### src/rtl/alu_cmd_sequencer.sv
// alu_cmd_sequencer
//   Control stage around a WIDTH-bit combinational ALU (op 0 = XOR, op 1 = ROR A by B).
//   A command is accepted over cmd_valid/cmd_ready and its operands are registered.
//   The ALU is then driven from those registers for one cycle, and R/ZF are captured.
//   The captured result is offered over res_valid/res_ready.
//   In chain mode, the last delivered result replaces operand A.
//   Saturating counters track delivered results and delivered zero results.
//
// Ports
//   clk, rst_n                     clock, asynchronous active-low reset
//   cmd_valid/ready/op/a/b/chain   upstream command handshake and payload
//   alu_op/a/b  -> ALU             registered operands
//   alu_r/zf    <- ALU             combinational result and zero flag
//   res_valid/ready/r/zf           downstream result handshake and payload
//   op_count, zero_count           saturating delivery counters
module alu_cmd_sequencer #(
  parameter int WIDTH = 5,
  parameter int CNT_W = 8
) (
  input  logic             clk,
  input  logic             rst_n,
  input  logic             cmd_valid,
  output logic             cmd_ready,
  input  logic             cmd_op,
  input  logic [WIDTH-1:0] cmd_a,
  input  logic [WIDTH-1:0] cmd_b,
  input  logic             cmd_chain,
  output logic             alu_op,
  output logic [WIDTH-1:0] alu_a,
  output logic [WIDTH-1:0] alu_b,
  input  logic [WIDTH-1:0] alu_r,
  input  logic             alu_zf,
  output logic             res_valid,
  input  logic             res_ready,
  output logic [WIDTH-1:0] res_r,
  output logic             res_zf,
  output logic [CNT_W-1:0] op_count,
  output logic [CNT_W-1:0] zero_count
);

  typedef enum logic [1:0] {IDLE, EXEC, DONE} state_t;

  state_t           state_q, state_d;
  logic             op_q, op_d;
  logic [WIDTH-1:0] a_q, a_d;
  logic [WIDTH-1:0] b_q, b_d;
  logic [WIDTH-1:0] r_q, r_d;
  logic             zf_q, zf_d;
  logic [WIDTH-1:0] last_r_q, last_r_d;
  logic             have_last_q, have_last_d;
  logic [CNT_W-1:0] op_cnt_q, op_cnt_d;
  logic [CNT_W-1:0] zero_cnt_q, zero_cnt_d;

  // Increment that sticks at all-ones instead of wrapping.
  function automatic logic [CNT_W-1:0] sat_inc(input logic [CNT_W-1:0] v);
    if (&v) return v;
    return v + {{(CNT_W-1){1'b0}}, 1'b1};
  endfunction

  always_comb begin
    state_d     = state_q;
    op_d        = op_q;
    a_d         = a_q;
    b_d         = b_q;
    r_d         = r_q;
    zf_d        = zf_q;
    last_r_d    = last_r_q;
    have_last_d = have_last_q;
    op_cnt_d    = op_cnt_q;
    zero_cnt_d  = zero_cnt_q;
    case (state_q)
      IDLE: begin
        if (cmd_valid) begin
          op_d    = cmd_op;
          b_d     = cmd_b;
          // Chaining only takes effect once a result has actually been delivered.
          a_d     = (cmd_chain && have_last_q) ? last_r_q : cmd_a;
          state_d = EXEC;
        end
      end
      EXEC: begin
        r_d     = alu_r;
        zf_d    = alu_zf;
        state_d = DONE;
      end
      DONE: begin
        if (res_ready) begin
          last_r_d    = r_q;
          have_last_d = 1'b1;
          op_cnt_d    = sat_inc(op_cnt_q);
          if (zf_q) zero_cnt_d = sat_inc(zero_cnt_q);
          state_d     = IDLE;
        end
      end
      default: state_d = IDLE;
    endcase
  end

  always_ff @(posedge clk or negedge rst_n) begin
    if (!rst_n) begin
      state_q     <= IDLE;
      op_q        <= 1'b0;
      a_q         <= '0;
      b_q         <= '0;
      r_q         <= '0;
      zf_q        <= 1'b0;
      last_r_q    <= '0;
      have_last_q <= 1'b0;
      op_cnt_q    <= '0;
      zero_cnt_q  <= '0;
    end else begin
      state_q     <= state_d;
      op_q        <= op_d;
      a_q         <= a_d;
      b_q         <= b_d;
      r_q         <= r_d;
      zf_q        <= zf_d;
      last_r_q    <= last_r_d;
      have_last_q <= have_last_d;
      op_cnt_q    <= op_cnt_d;
      zero_cnt_q  <= zero_cnt_d;
    end
  end

  assign cmd_ready  = (state_q == IDLE);
  assign res_valid  = (state_q == DONE);
  assign alu_op     = op_q;
  assign alu_a      = a_q;
  assign alu_b      = b_q;
  assign res_r      = r_q;
  assign res_zf     = zf_q;
  assign op_count   = op_cnt_q;
  assign zero_count = zero_cnt_q;

endmodule
### config.mk
export PLATFORM = ihp-sg13g2
export DESIGN_NAME = alu_cmd_sequencer
export DESIGN_NICKNAME = d
export VERILOG_FILES = /design/src/rtl/alu_cmd_sequencer.sv
export SDC_FILE = /design/constraint.sdc
export NUM_CORES = 1
export LEC_CHECK = 0
export BUFFER_PORTS_ARGS = -buffer_cell sg13g2_buf_2
export CAP_MARGIN = 15
export CORE_UTILIZATION = 55
export CTS_CLUSTER_DIAMETER = 100
export DETAILED_ROUTE_END_ITERATION = 10
export GPL_TIMING_DRIVEN = 0
export PLACE_DENSITY = 0.86
export SETUP_SLACK_MARGIN = 0.15
export SLEW_MARGIN = 25
export SYNTH_ARGS = -nofsm -noshare
export SYNTH_HDL_FRONTEND = slang
export SYNTH_SLANG_ARGS = --single-unit
### constraint.sdc
create_clock -name clk -period 1.8 [get_ports clk]
set_clock_uncertainty 0.15 [all_clocks]
set_input_delay 0 -clock clk [delete_from_list [all_inputs] [get_ports clk]]
set_output_delay 0 -clock clk [all_outputs]
set_load 0.03 [all_outputs]
## Word-level counts from Yosys, hierarchy flattened

Index checks and enable logic that the tools add are counted.
Widths: inputs -> output; s select.

| cells by class | value |
|---|---|
| multiply operators | 0 |
| bitwise logic cells | 0 |
| equality and inequality tests | 6 |
| magnitude comparators | 0 |
| add/sub/neg operators | 2 |
| reductions and logical operators | 9 |
| shift-type cells | 0 |
| multiplexer cells | 13 |
| div/mod/pow operators | 0 |

Operators by type and width:

| operator | number |
|---|---|
| $add 8x1->8 const B | 2 |
| $mux 8 | 2 |
| $reduce_and 8->1 | 2 |
| $mux 1 | 7 |
| $ne 2x2->1 const B | 3 |
| $pmux 2 s3 | 1 |
| $reduce_and 2->1 | 3 |
| $mux 5 | 1 |
| $mux 2 | 2 |
| $reduce_and 4->1 | 1 |
| $reduce_and 3->1 | 1 |
| $eq 2x1->1 const B | 1 |
| $eq 2x2->1 const B | 1 |
| $logic_not 2->1 | 1 |
| $ne 2x1->1 const B | 1 |
| $logic_and 1x1->1 | 1 |

| word-level totals | value |
|---|---|
| memory bits (writable) | 0 |
| bits in latches | 0 |
| bits in registers | 41 |
| bits of input ports | 22 |
| bits in read-only memories | 0 |
| memories | 0 |

## Longest topological paths before layout

Gate-level depths: netlist (run 1).

| logic depth | value |
|---|---|
| depth after elaboration | 7 |
| depth in mapped cells | 5 |
| depth with buffers taken out | 4 |

## Worst setup path after synthesis (run 1)

OpenSTA, ideal clock, no wires.

| timing | value |
|---|---|
| path type | reg2reg |
| start | register state_q[0] |
| end | register a_q[0] (netlist: alu_a[0]) |
| arrival | 933 ps |
| path buffers | 1 |
| cell stages (with the launch flop) | 5 |
| clock period less this slack | 1,202 ps |
| setup time | 119 ps |
| setup slack | 598 ps |
| cells stage by stage | dfrbpq_1 > nor2_1 > nand2_1 > buf_1 > mux2_1 |

| between the ends | value |
|---|---|
| longest elaborated chain between the ends | 2 |

RTL lines:

| element | line | text |
|---|---|---|
| start: declaration | 43 | `state_t state_q, state_d;` |
| start signal: assignment | 112 | `state_q <= state_d;` |
| $logic_not 2->1 | n/a |  |
| via cmd_ready | 23 | `output logic cmd_ready,` |
| $reduce_and 2->1 (no source line) | n/a |  |
| end signal: assignment | 103 | `a_q <= '0;` |
| end signal: assignment | 114 | `a_q <= a_d;` |
| end: declaration | 45 | `logic [WIDTH-1:0] a_q, a_d;` |

The timed path passes the listed nets, and every way through them passes these cells.
A chain may end at the register's enable or synchronous reset.

## Worst setup path after layout (run 1)

| timing | value |
|---|---|
| start | register state_q[0] |
| end | register op_cnt_q[4] (netlist: op_count[4]) |

| between the ends | value |
|---|---|
| longest elaborated chain between the ends | 2 |

RTL lines:

| element | line | text |
|---|---|---|
| $eq 2x2->1 | 71 | `case (state_q)` |
| $reduce_and 3->1 (no source line) | n/a |  |
| end signal: assignment | 120 | `op_cnt_q <= op_cnt_d;` |
| end: declaration | 51 | `logic [CNT_W-1:0] op_cnt_q, op_cnt_d;` |

Every way passes these cells.

==> metrics, run 1 <==
Setup violations, final 0; post-synthesis compound-gate area fraction 0.02852; Max Root-Sink Buffers 2; hold-fix buffer count after cts 21; GRT overflow 0; Reg2Reg Depth 6; layout cell share with drive strength beyond 1 0.3045; DRT antenna net count 0; worst hold start cmd_chain; setup TNS 0 ns; pwr/cell area 770.9 nW/um^2; die height 111.8 um; Mapped Cells 141; sequential power share 0.565; Yosys reg bits 41; port bufs 56; Cell Count, Final, Fillers Out 243; Clock Latency Late Sink 0.23 ns; CTS tree done; Worst Tran Pin Value 0.2334 ns; CP startpoint state_q[0]; Seq/Total Area, Yosys 0.6191; Synthesized Nets 163; Die Width 111.8 um; core box area 5481 um^2; first-pass GRT wire length 10020 um; WHS Path Cells 4; pin count of the biggest net entering global routing 9; post-synthesis xor/xnor area fraction 0.01790; Most used DFF post-synth dfrbpq_1; clk sink count 41; Initial Utilization 0.5919; IO Count 57; DRC viols 0; Slew HR 0.9069; TritonRoute pass-1 iters 4; status complete, no violations; GP Congestion 0.5414; area grow syn2layout 33.45%; Simple-Gate Fraction of Synth Area 0.1247; ANT cells 0; sink of the worst hold path alu_a[0]; Combinational Power Share 0.314; Mean Syn Cell Area 23.01 um^2; Final Hold Viols 0; clock power share 0.120; DP Wirelength 4719 um; max-fanout violation count 0; per-cell routed wire length 26.37 um; vias in the first global route 1445; initial antenna violation count 0; Worst-path clk slew 0.04 ns; switch share 0.2791; clock root buffer buf_4; Hold Path Class in -> reg; main combinational cell family by area after synthesis multiplexers; Startpoint Class flop; Internal Power 2.406 mW; Fmax achieved 0.7161 GHz; reg2reg setup slack 0.40 ns; period utilisation layout 0.7758; max_cap viols 0; Critical Path AT 1.35 ns; Unique masters post-synth 25; vias post-DR 1346; Peak VDD IR 5012 uV; # resized after CTS 0; data required time of the critical path 1.76 ns; # nets final 260; vias per inst 5.539; WL final 6407 um; die area 12500 um^2; Tmin final 1.396 ns; post-synthesis mux area share 0.1874; unrepaired setup endpoints after global routing false; # Post-CTS Setup Buffers 0; switching pwr 0.9315 mW; Inst Count DP 206; worst r2r dst op_count[4]; Worst Setup Path Type reg -> reg; crit end category flop; H-tree depth 3; fin. max-slew vios 0; total track usage 0.07436; TritonCTS Buffers 9; crit-path max FO 8; Mapped Area 3244 um^2; P_leak 110.2 nW; row count 19; Tap Count 0; drt initial violations 80; Synth Warn # 1; reg-to-reg startpoint state_q[0]
-- cell usage in the layout, fill, tap and decap left out, drive strengths merged, types with 4 or more instances in the layout --
| cell type | synthesis | final |
|---|---|---|
| dfrbpq | 41 | 41 |
| nand2b | 4 | 4 |
| o21ai | 4 | 4 |
| buf | 3 | 77 |
| nor2 | 6 | 6 |
| nor3 | 6 | 6 |
| dlygate4sd3 | 0 | 21 |
| inv | 8 | 15 |
| nand3 | 4 | 4 |
| nand2 | 11 | 11 |
| mux2 | 33 | 33 |
-- metal layers --
layer   track usage  wire (um)  vias to the layer above
Metal5            0          0                        -
Metal4            0         15                        0
Metal3       0.1112       2756                        6
Metal2       0.1969       3635                      616
Metal1            -          -                      724
-- Yosys cell counts, types with 2 or more instances --
master | count | share of area
nand2b_1 | 4 | 0.011
a21oi_1 | 2 | 0.0056
and4_1 | 3 | 0.013
dfrbpq_1 | 41 | 0.62
buf_1 | 2 | 0.0045
o21ai_1 | 4 | 0.011
xnor2_1 | 3 | 0.013
nor2b_1 | 3 | 0.0084
inv_1 | 8 | 0.013
nand2_1 | 11 | 0.025
a21o_1 | 3 | 0.012
nand3_1 | 4 | 0.011
nor3_2 | 2 | 0.010
nor2_1 | 5 | 0.011
nand4_1 | 2 | 0.0067
mux2_1 | 28 | 0.16
nor3_1 | 4 | 0.011
mux2_2 | 5 | 0.031
-- stage by stage --
stage          power [mW]  hold WS, ns  worst slack [ns]  instance area, um^2    util
3_3_place_gp        2.832      0.01460            0.5848                 3752  0.6845
2_1_floorplan       2.510     -0.05443            0.5977                 3244       -
3_5_place_dp        2.885      0.02054            0.4310                 3818  0.6965
5_1_grt             3.492      0.07679            0.3335                 4329  0.7898
4_1_cts             3.345      0.07582            0.4093                 4329  0.7898
6_report            3.338      0.08385            0.4036                 4329  0.7898
-- sequential cells by signal, indices dropped and copies added (netlist names) --
name / flops
alu_a: 5
alu_b: 5
alu_op: 1
have_last_q: 1
last_r_q: 5
op_count: 8
res_r: 5
res_zf: 1
state_q: 2
zero_count: 8
-- final cells by class --
| type | instances | area [um^2] |
|---|---|---|
| flip-flops and latches | 41 | 2009 |
| multi-input cells | 89 | 1163 |
| fillers | 196 | 1152 |
| repair buffers | 86 | 916.3 |
| clock buffers | 9 | 130.6 |
| inverters | 8 | 43.55 |
| clock inverters | 7 | 38.10 |
| plain buffers | 3 | 29.03 |
-- kinds of logic (layout without fill, tap and decap cells) --
| group | Yosys count | count (layout) |
|---|---|---|
| AO/OA/AOI/OAI | 9 | 9 |
| XOR/XNOR | 4 | 4 |
| buffers and inverters | 11 | 113 |
| flip-flops | 41 | 41 |
| multiplexers | 33 | 33 |
| AND/OR/NAND/NOR | 43 | 43 |
-- power by group through the flow --
stage / clock (mW) / sequential (mW) / combinational [mW]
6_report: 0.402 / 1.89 / 1.05
5_1_grt: 0.449 / 1.92 / 1.12
4_1_cts: 0.409 / 1.88 / 1.05
3_5_place_dp: 0 / 1.89 / 0.992
3_3_place_gp: 0 / 1.87 / 0.957
2_1_floorplan: 0 / 2.11 / 0.399
-- worst max-delay path by stage --
stage / to / slack [ns] / cells after the start
global placement: zero_count[6] / 0.58 / 4
CTS: op_count[4] / 0.41 / 6
floorplan: alu_a[0] / 0.60 / 4
detailed placement: op_count[4] / 0.43 / 6
global route: op_count[4] / 0.33 / 6
finish: op_count[4] / 0.40 / 6
-- critical path: stages (launching register included) --
cell	delay, ns
dfrbpq_1	0.20
nand3b_1	0.24
buf_4	0.14
buf_1	0.17
nor2_2	0.11
nand3_1	0.11
mux2_1	0.15
Note: power is estimated with default switching activity, not from simulation.
==> inputs of run 2 (changes only) <==
--- a/config.mk
+++ b/config.mk
@@ -7,11 +7,11 @@
 export LEC_CHECK = 0
 export BUFFER_PORTS_ARGS = -buffer_cell sg13g2_buf_2
 export CAP_MARGIN = 15
-export CORE_UTILIZATION = 55
+export CORE_UTILIZATION = 51
 export CTS_CLUSTER_DIAMETER = 100
 export DETAILED_ROUTE_END_ITERATION = 10
 export GPL_TIMING_DRIVEN = 0
-export PLACE_DENSITY = 0.86
+export PLACE_DENSITY = 0.8
 export SETUP_SLACK_MARGIN = 0.15
 export SLEW_MARGIN = 25
 export SYNTH_ARGS = -nofsm -noshare
==> constraint.sdc (replaced) <==
create_clock -name clk -period 1.4 [get_ports clk]
set_clock_uncertainty 0.15 [all_clocks]
set_input_delay 0 -clock clk [delete_from_list [all_inputs] [get_ports clk]]
set_output_delay 0 -clock clk [all_outputs]
set_load 0.03 [all_outputs]
==> metrics, run 2 (synthesized netlist as in run 1, its figures left out) <==
DRC viols 0; crit-path max FO 4; Hold WS 0.07940 ns; Clock Latency Late Sink 0.22 ns; Worst Setup Path Type reg -> reg; Startpoint Class flop; GP Congestion 0.4728; Max stage delay cell, worst path dfrbpq_1; sequential power share 0.568; Worst Tran Pin Value 0.2303 ns; WL final 6498 um; reg2reg setup slack 0.20 ns; port bufs 56; Multi-input gate area 1170 um^2; crit end category flop; Hold Path Class in -> async; fillers 240; ANT cells 0; Max Root-Sink Buffers 2; vias post-DR 1351; Inst Count DP 206; most frequent cells in the layout buf_2 (57), dfrbpq_1 (41), mux2_1 (28), dlygate4sd3_1 (19), inv_1 (15); IO Count 57; most common cell after layout, fill and taps aside buf_2; vias per inst 5.560; period utilisation layout 0.8595; data required time of the critical path 1.36 ns; reg-to-reg startpoint state_q[0]; fin. max-slew vios 0; worst r2r dst zero_count[6]; Final Hold Viols 0; clock power share 0.123; clk sink count 41; Reg2Reg Depth 5; CP startpoint state_q[0]; Peak VDD IR 4446 uV; Setup violations, final 0; initial antenna violation count 0; TritonCTS Buffers 9; Worst-path clk slew 0.05 ns; Tap Count 0; total track usage 0.06985; die height 114.8 um; Fmax achieved 0.8311 GHz; max_cap viols 0; GRT overflow 0; Slew HR 0.9081; CP peak stage delay 0.21 ns; # nets final 260; P_leak 140.8 nW; DP Wirelength 4871 um; TritonRoute pass-1 iters 4; drt initial violations 53; Die Width 114.8 um; first-pass GRT wire length 9950 um; per-cell routed wire length 26.74 um; Top delay family on crit path simple AND/OR/NAND/NOR gates; clock root buffer buf_4; unrepaired setup endpoints after global routing false; register area 2009 um^2; H-tree depth 3; Combinational Power Share 0.309; Internal Power 3.066 mW; die area 13170 um^2; switch share 0.2809; Cell Count, Final, Fillers Out 243; pin count of the biggest net entering global routing 9; pwr/cell area 985.2 nW/um^2; Initial Utilization 0.5418; DRT antenna net count 0; Critical Path AT 1.16 ns; area grow syn2layout 33.39%; number of cells on the critical path 5; layout cell share with drive strength beyond 1 0.3169; core box area 5988 um^2; vias in the first global route 1469; switching pwr 1.198 mW; Buf+Inv Stages, Crit Path 1; end of the critical path zero_count[6]; CTS tree done; Tmin final 1.203 ns; row count 20; ordered cell list for the critical path nand3b_1 -> buf_1 -> nor3_2 -> and3_1 -> mux2_1; status complete, no violations; max-fanout violation count 0
run 2: changes by cell type in the layout (fill, tap and decap cells not counted):
cell and delta:
nor3_2 +1, nor3_1 -1, dlygate4sd3_1 -2, buf_2 +1, buf_4 +1
run 2: layer usage:
metal / GRT usage / routed length, um
Metal2: 0.1893 / 3758
Metal3: 0.09768 / 2618
Metal4: 0.004052 / 121
Metal5: 0 / 0
run 2: layout make-up:
| class | count | area share |
|---|---|---|
| clock buffer | 9 | 0.03019 |
| buffer | 3 | 0.006709 |
| inverter | 8 | 0.01006 |
| timing repair buffer | 86 | 0.2096 |
| sequential | 41 | 0.4642 |
| multi-input combinational | 89 | 0.2704 |
| clock inverter | 7 | 0.008805 |
run 2: how the worst min path moves through the flow:
stage / from / to / slack [ns]
floorplan: rst_n / alu_a[0] / -0.05
global placement: alu_zf / res_zf / 0.02
detailed placement: alu_zf / res_zf / 0.03
CTS: rst_n / res_r[3] / 0.07
global route: rst_n / res_r[3] / 0.07
finish: rst_n / res_r[3] / 0.08
run 2: tightest hold or removal path, cell delays in order:
cell	delay (ns)
buf_2	0.05
buf_1	0.11
buf_1	0.16
run 2: stage by stage:
stage               setup WS (ns)  area [um^2]  TNS [ns]  total power, mW    util
finish                     0.1968         4327         0            4.263  0.7227
global placement           0.1707         3752         0            3.642  0.6267
global route               0.1382         4327         0            4.449  0.7227
detailed placement       -0.04054         3818  -0.05264            3.720  0.6376
CTS                        0.1524         4306         0            4.278  0.7191
floorplan                  0.1977         3244         0            3.227       -
run 2: power by group through the flow:
stage	sequential [mW]	clock [mW]	combinational, mW
global route	2.47	0.577	1.41
detailed placement	2.44	0	1.28
finish	2.42	0.522	1.32
CTS	2.42	0.534	1.32
global placement	2.41	0	1.24
floorplan	2.71	0	0.513
run 2: what timing repair did:
item | 4_1_cts | 5_1_grt
setup buffers | 1 | 1
endpoints found under the hold margin | 21 | 0
pin swaps | 0 | 1
cloned | 0 | 0
hold buffers | 19 | 0
resized for setup | 1 | 3
setup endpoints to repair | 12 | 11
==> inputs of run 3 (changes only) <==
--- a/config.mk
+++ b/config.mk
@@ -7,11 +7,12 @@
 export LEC_CHECK = 0
 export BUFFER_PORTS_ARGS = -buffer_cell sg13g2_buf_2
 export CAP_MARGIN = 15
-export CORE_UTILIZATION = 51
+export CORE_UTILIZATION = 53
+export CTS_BUF_LIST = sg13g2_buf_8
 export CTS_CLUSTER_DIAMETER = 100
 export DETAILED_ROUTE_END_ITERATION = 10
 export GPL_TIMING_DRIVEN = 0
-export PLACE_DENSITY = 0.8
+export PLACE_DENSITY = 0.83
 export SETUP_SLACK_MARGIN = 0.15
 export SLEW_MARGIN = 25
 export SYNTH_ARGS = -nofsm -noshare
==> metrics, run 3 (synthesized netlist as in run 1, its figures left out) <==
status complete, no violations; TritonRoute pass-1 iters 4; crit end category flop; Inst Count DP 206; WHS Path Cells 6; GRT overflow 0; Startpoint Class flop; area grow syn2layout 37.98%; most frequent cells in the layout buf_2 (59), dfrbpq_1 (39), mux2_1 (28), dlygate4sd3_1 (20); Max stage delay cell, worst path dfrbpq_1; Initial Utilization 0.5519; max-fanout violation count 0; Setup violations, final 0; CTS tree done; sink of the worst hold path op_count[0]; per-cell routed wire length 25.93 um; Die Width 113.2 um; vias per inst 5.468; reg-to-reg startpoint zero_count[2]; GP Congestion 0.5415; data required time of the critical path 1.30 ns; reg2reg setup slack 0.22 ns; Worst-path clk slew 0.03 ns; first-pass GRT wire length 9957 um; Worst Tran Pin Value 0.2362 ns; DRC viols 0; pwr/cell area 1018 nW/um^2; design area 4476 um^2; period utilisation layout 0.8418; TritonCTS Buffers 9; CP peak stage delay 0.23 ns; unrepaired setup endpoints after global routing false; CP startpoint zero_count[2]; clock power share 0.176; sequential power share 0.535; Hold WS 0.1167 ns; Tap Count 0; layout cell share with drive strength beyond 1 0.3240; pin count of the biggest net entering global routing 9; Tmin final 1.179 ns; die area 12820 um^2; H-tree depth 3; Combinational Power Share 0.290; vias post-DR 1367; Buf+Inv Stages, Crit Path 0; Reg2Reg Depth 4; IO Count 57; Max Root-Sink Buffers 2; switching pwr 1.234 mW; total track usage 0.07275; row count 20; DP Wirelength 4768 um; Internal Power 3.323 mW; max_cap viols 0; Fmax achieved 0.8485 GHz; drt initial violations 60; crit-path max FO 6; worst r2r dst zero_count[6]; Peak VDD IR 6893 uV; Hold Path Class in -> reg; ANT cells 0; Worst Setup Path Type reg -> reg; Total Power 4.557 mW; WL final 6482 um; initial antenna violation count 0; core box area 5879 um^2; Critical Path AT 1.08 ns; Area after DPL 3818 um^2; port bufs 56; clock root buffer buf_8; ordered cell list for the critical path nand4_1 -> nor3_2 -> and3_1 -> mux2_1; Slew HR 0.9058; die height 113.2 um; clk sink count 41; DRT antenna net count 0; worst hold start res_ready; P_leak 126.0 nW; Cell Count, Final, Fillers Out 250; vias in the first global route 1472; most common cell after layout, fill and taps aside buf_2; fin. max-slew vios 0; # nets final 267; Final Hold Viols 0; Top delay family on crit path simple AND/OR/NAND/NOR gates; Clock Latency Late Sink 0.17 ns; setup TNS 0 ns; switch share 0.2707
[run 3: cell types whose count changed in the layout (fill, tap and decap cells not counted), sizes merged]
cell and change:
dlygate4sd3 +1, buf +6
[run 3: timing repair]
| action | CTS | global route |
|---|---|---|
| pin swaps | 2 | 3 |
| hold buffers | 20 | 0 |
| setup endpoints to repair | 11 | 16 |
| hold endpoints to repair | 22 | 0 |
| cloned | 0 | 0 |
| resized for setup | 1 | 6 |
| setup buffers | 4 | 4 |
[run 3: routing by layer]
| metal | routed length (um) | track usage |
|---|---|---|
| Metal2 | 3657 | 0.1964 |
| Metal3 | 2740 | 0.1058 |
| Metal4 | 84 | 0 |
| Metal5 | 0 | 0 |
[run 3: layout make-up]
type / instances / area (um^2)
inverter: 8 / 43.55
clock buffer: 9 / 212.3
buffer: 3 / 29.03
clock inverter: 7 / 38.10
multi-input combinational: 89 / 1170
timing repair buffer: 93 / 970.7
sequential: 41 / 2012
fill: 239 / 1403
[run 3: worst max-delay path by stage]
stage	to	slack, ns	cells after the start
CTS	zero_count[3]	0.14	6
global route	zero_count[3]	0.16	6
global placement	zero_count[6]	0.18	4
floorplan	alu_a[0]	0.20	4
finish	zero_count[6]	0.22	4
detailed placement	op_count[4]	-0.03	6
[run 3: tightest hold or removal path, cell delays in order]
cell      delay [ns]
buf_2           0.07
nand3b_1        0.07
buf_4           0.10
buf_1           0.06
nor2_1          0.04
xnor2_1         0.05
[run 3: power groups by stage]
stage / sequential [mW] / combinational, mW / clock, mW
floorplan: 2.71 / 0.513 / 0
global placement: 2.41 / 1.23 / 0
detailed placement: 2.44 / 1.26 / 0
CTS: 2.43 / 1.31 / 0.813
global route: 2.48 / 1.42 / 0.855
finish: 2.44 / 1.32 / 0.800
[run 3: per-stage QoR]
| stage | setup WS (ns) | util |
|---|---|---|
| after global routing | 0.1622 | 0.7614 |
| after CTS | 0.1370 | 0.7531 |
| after floorplan | 0.1977 | - |
| final | 0.2214 | 0.7614 |
| after detailed placement | -0.02643 | 0.6494 |
| after global placement | 0.1835 | 0.6383 |
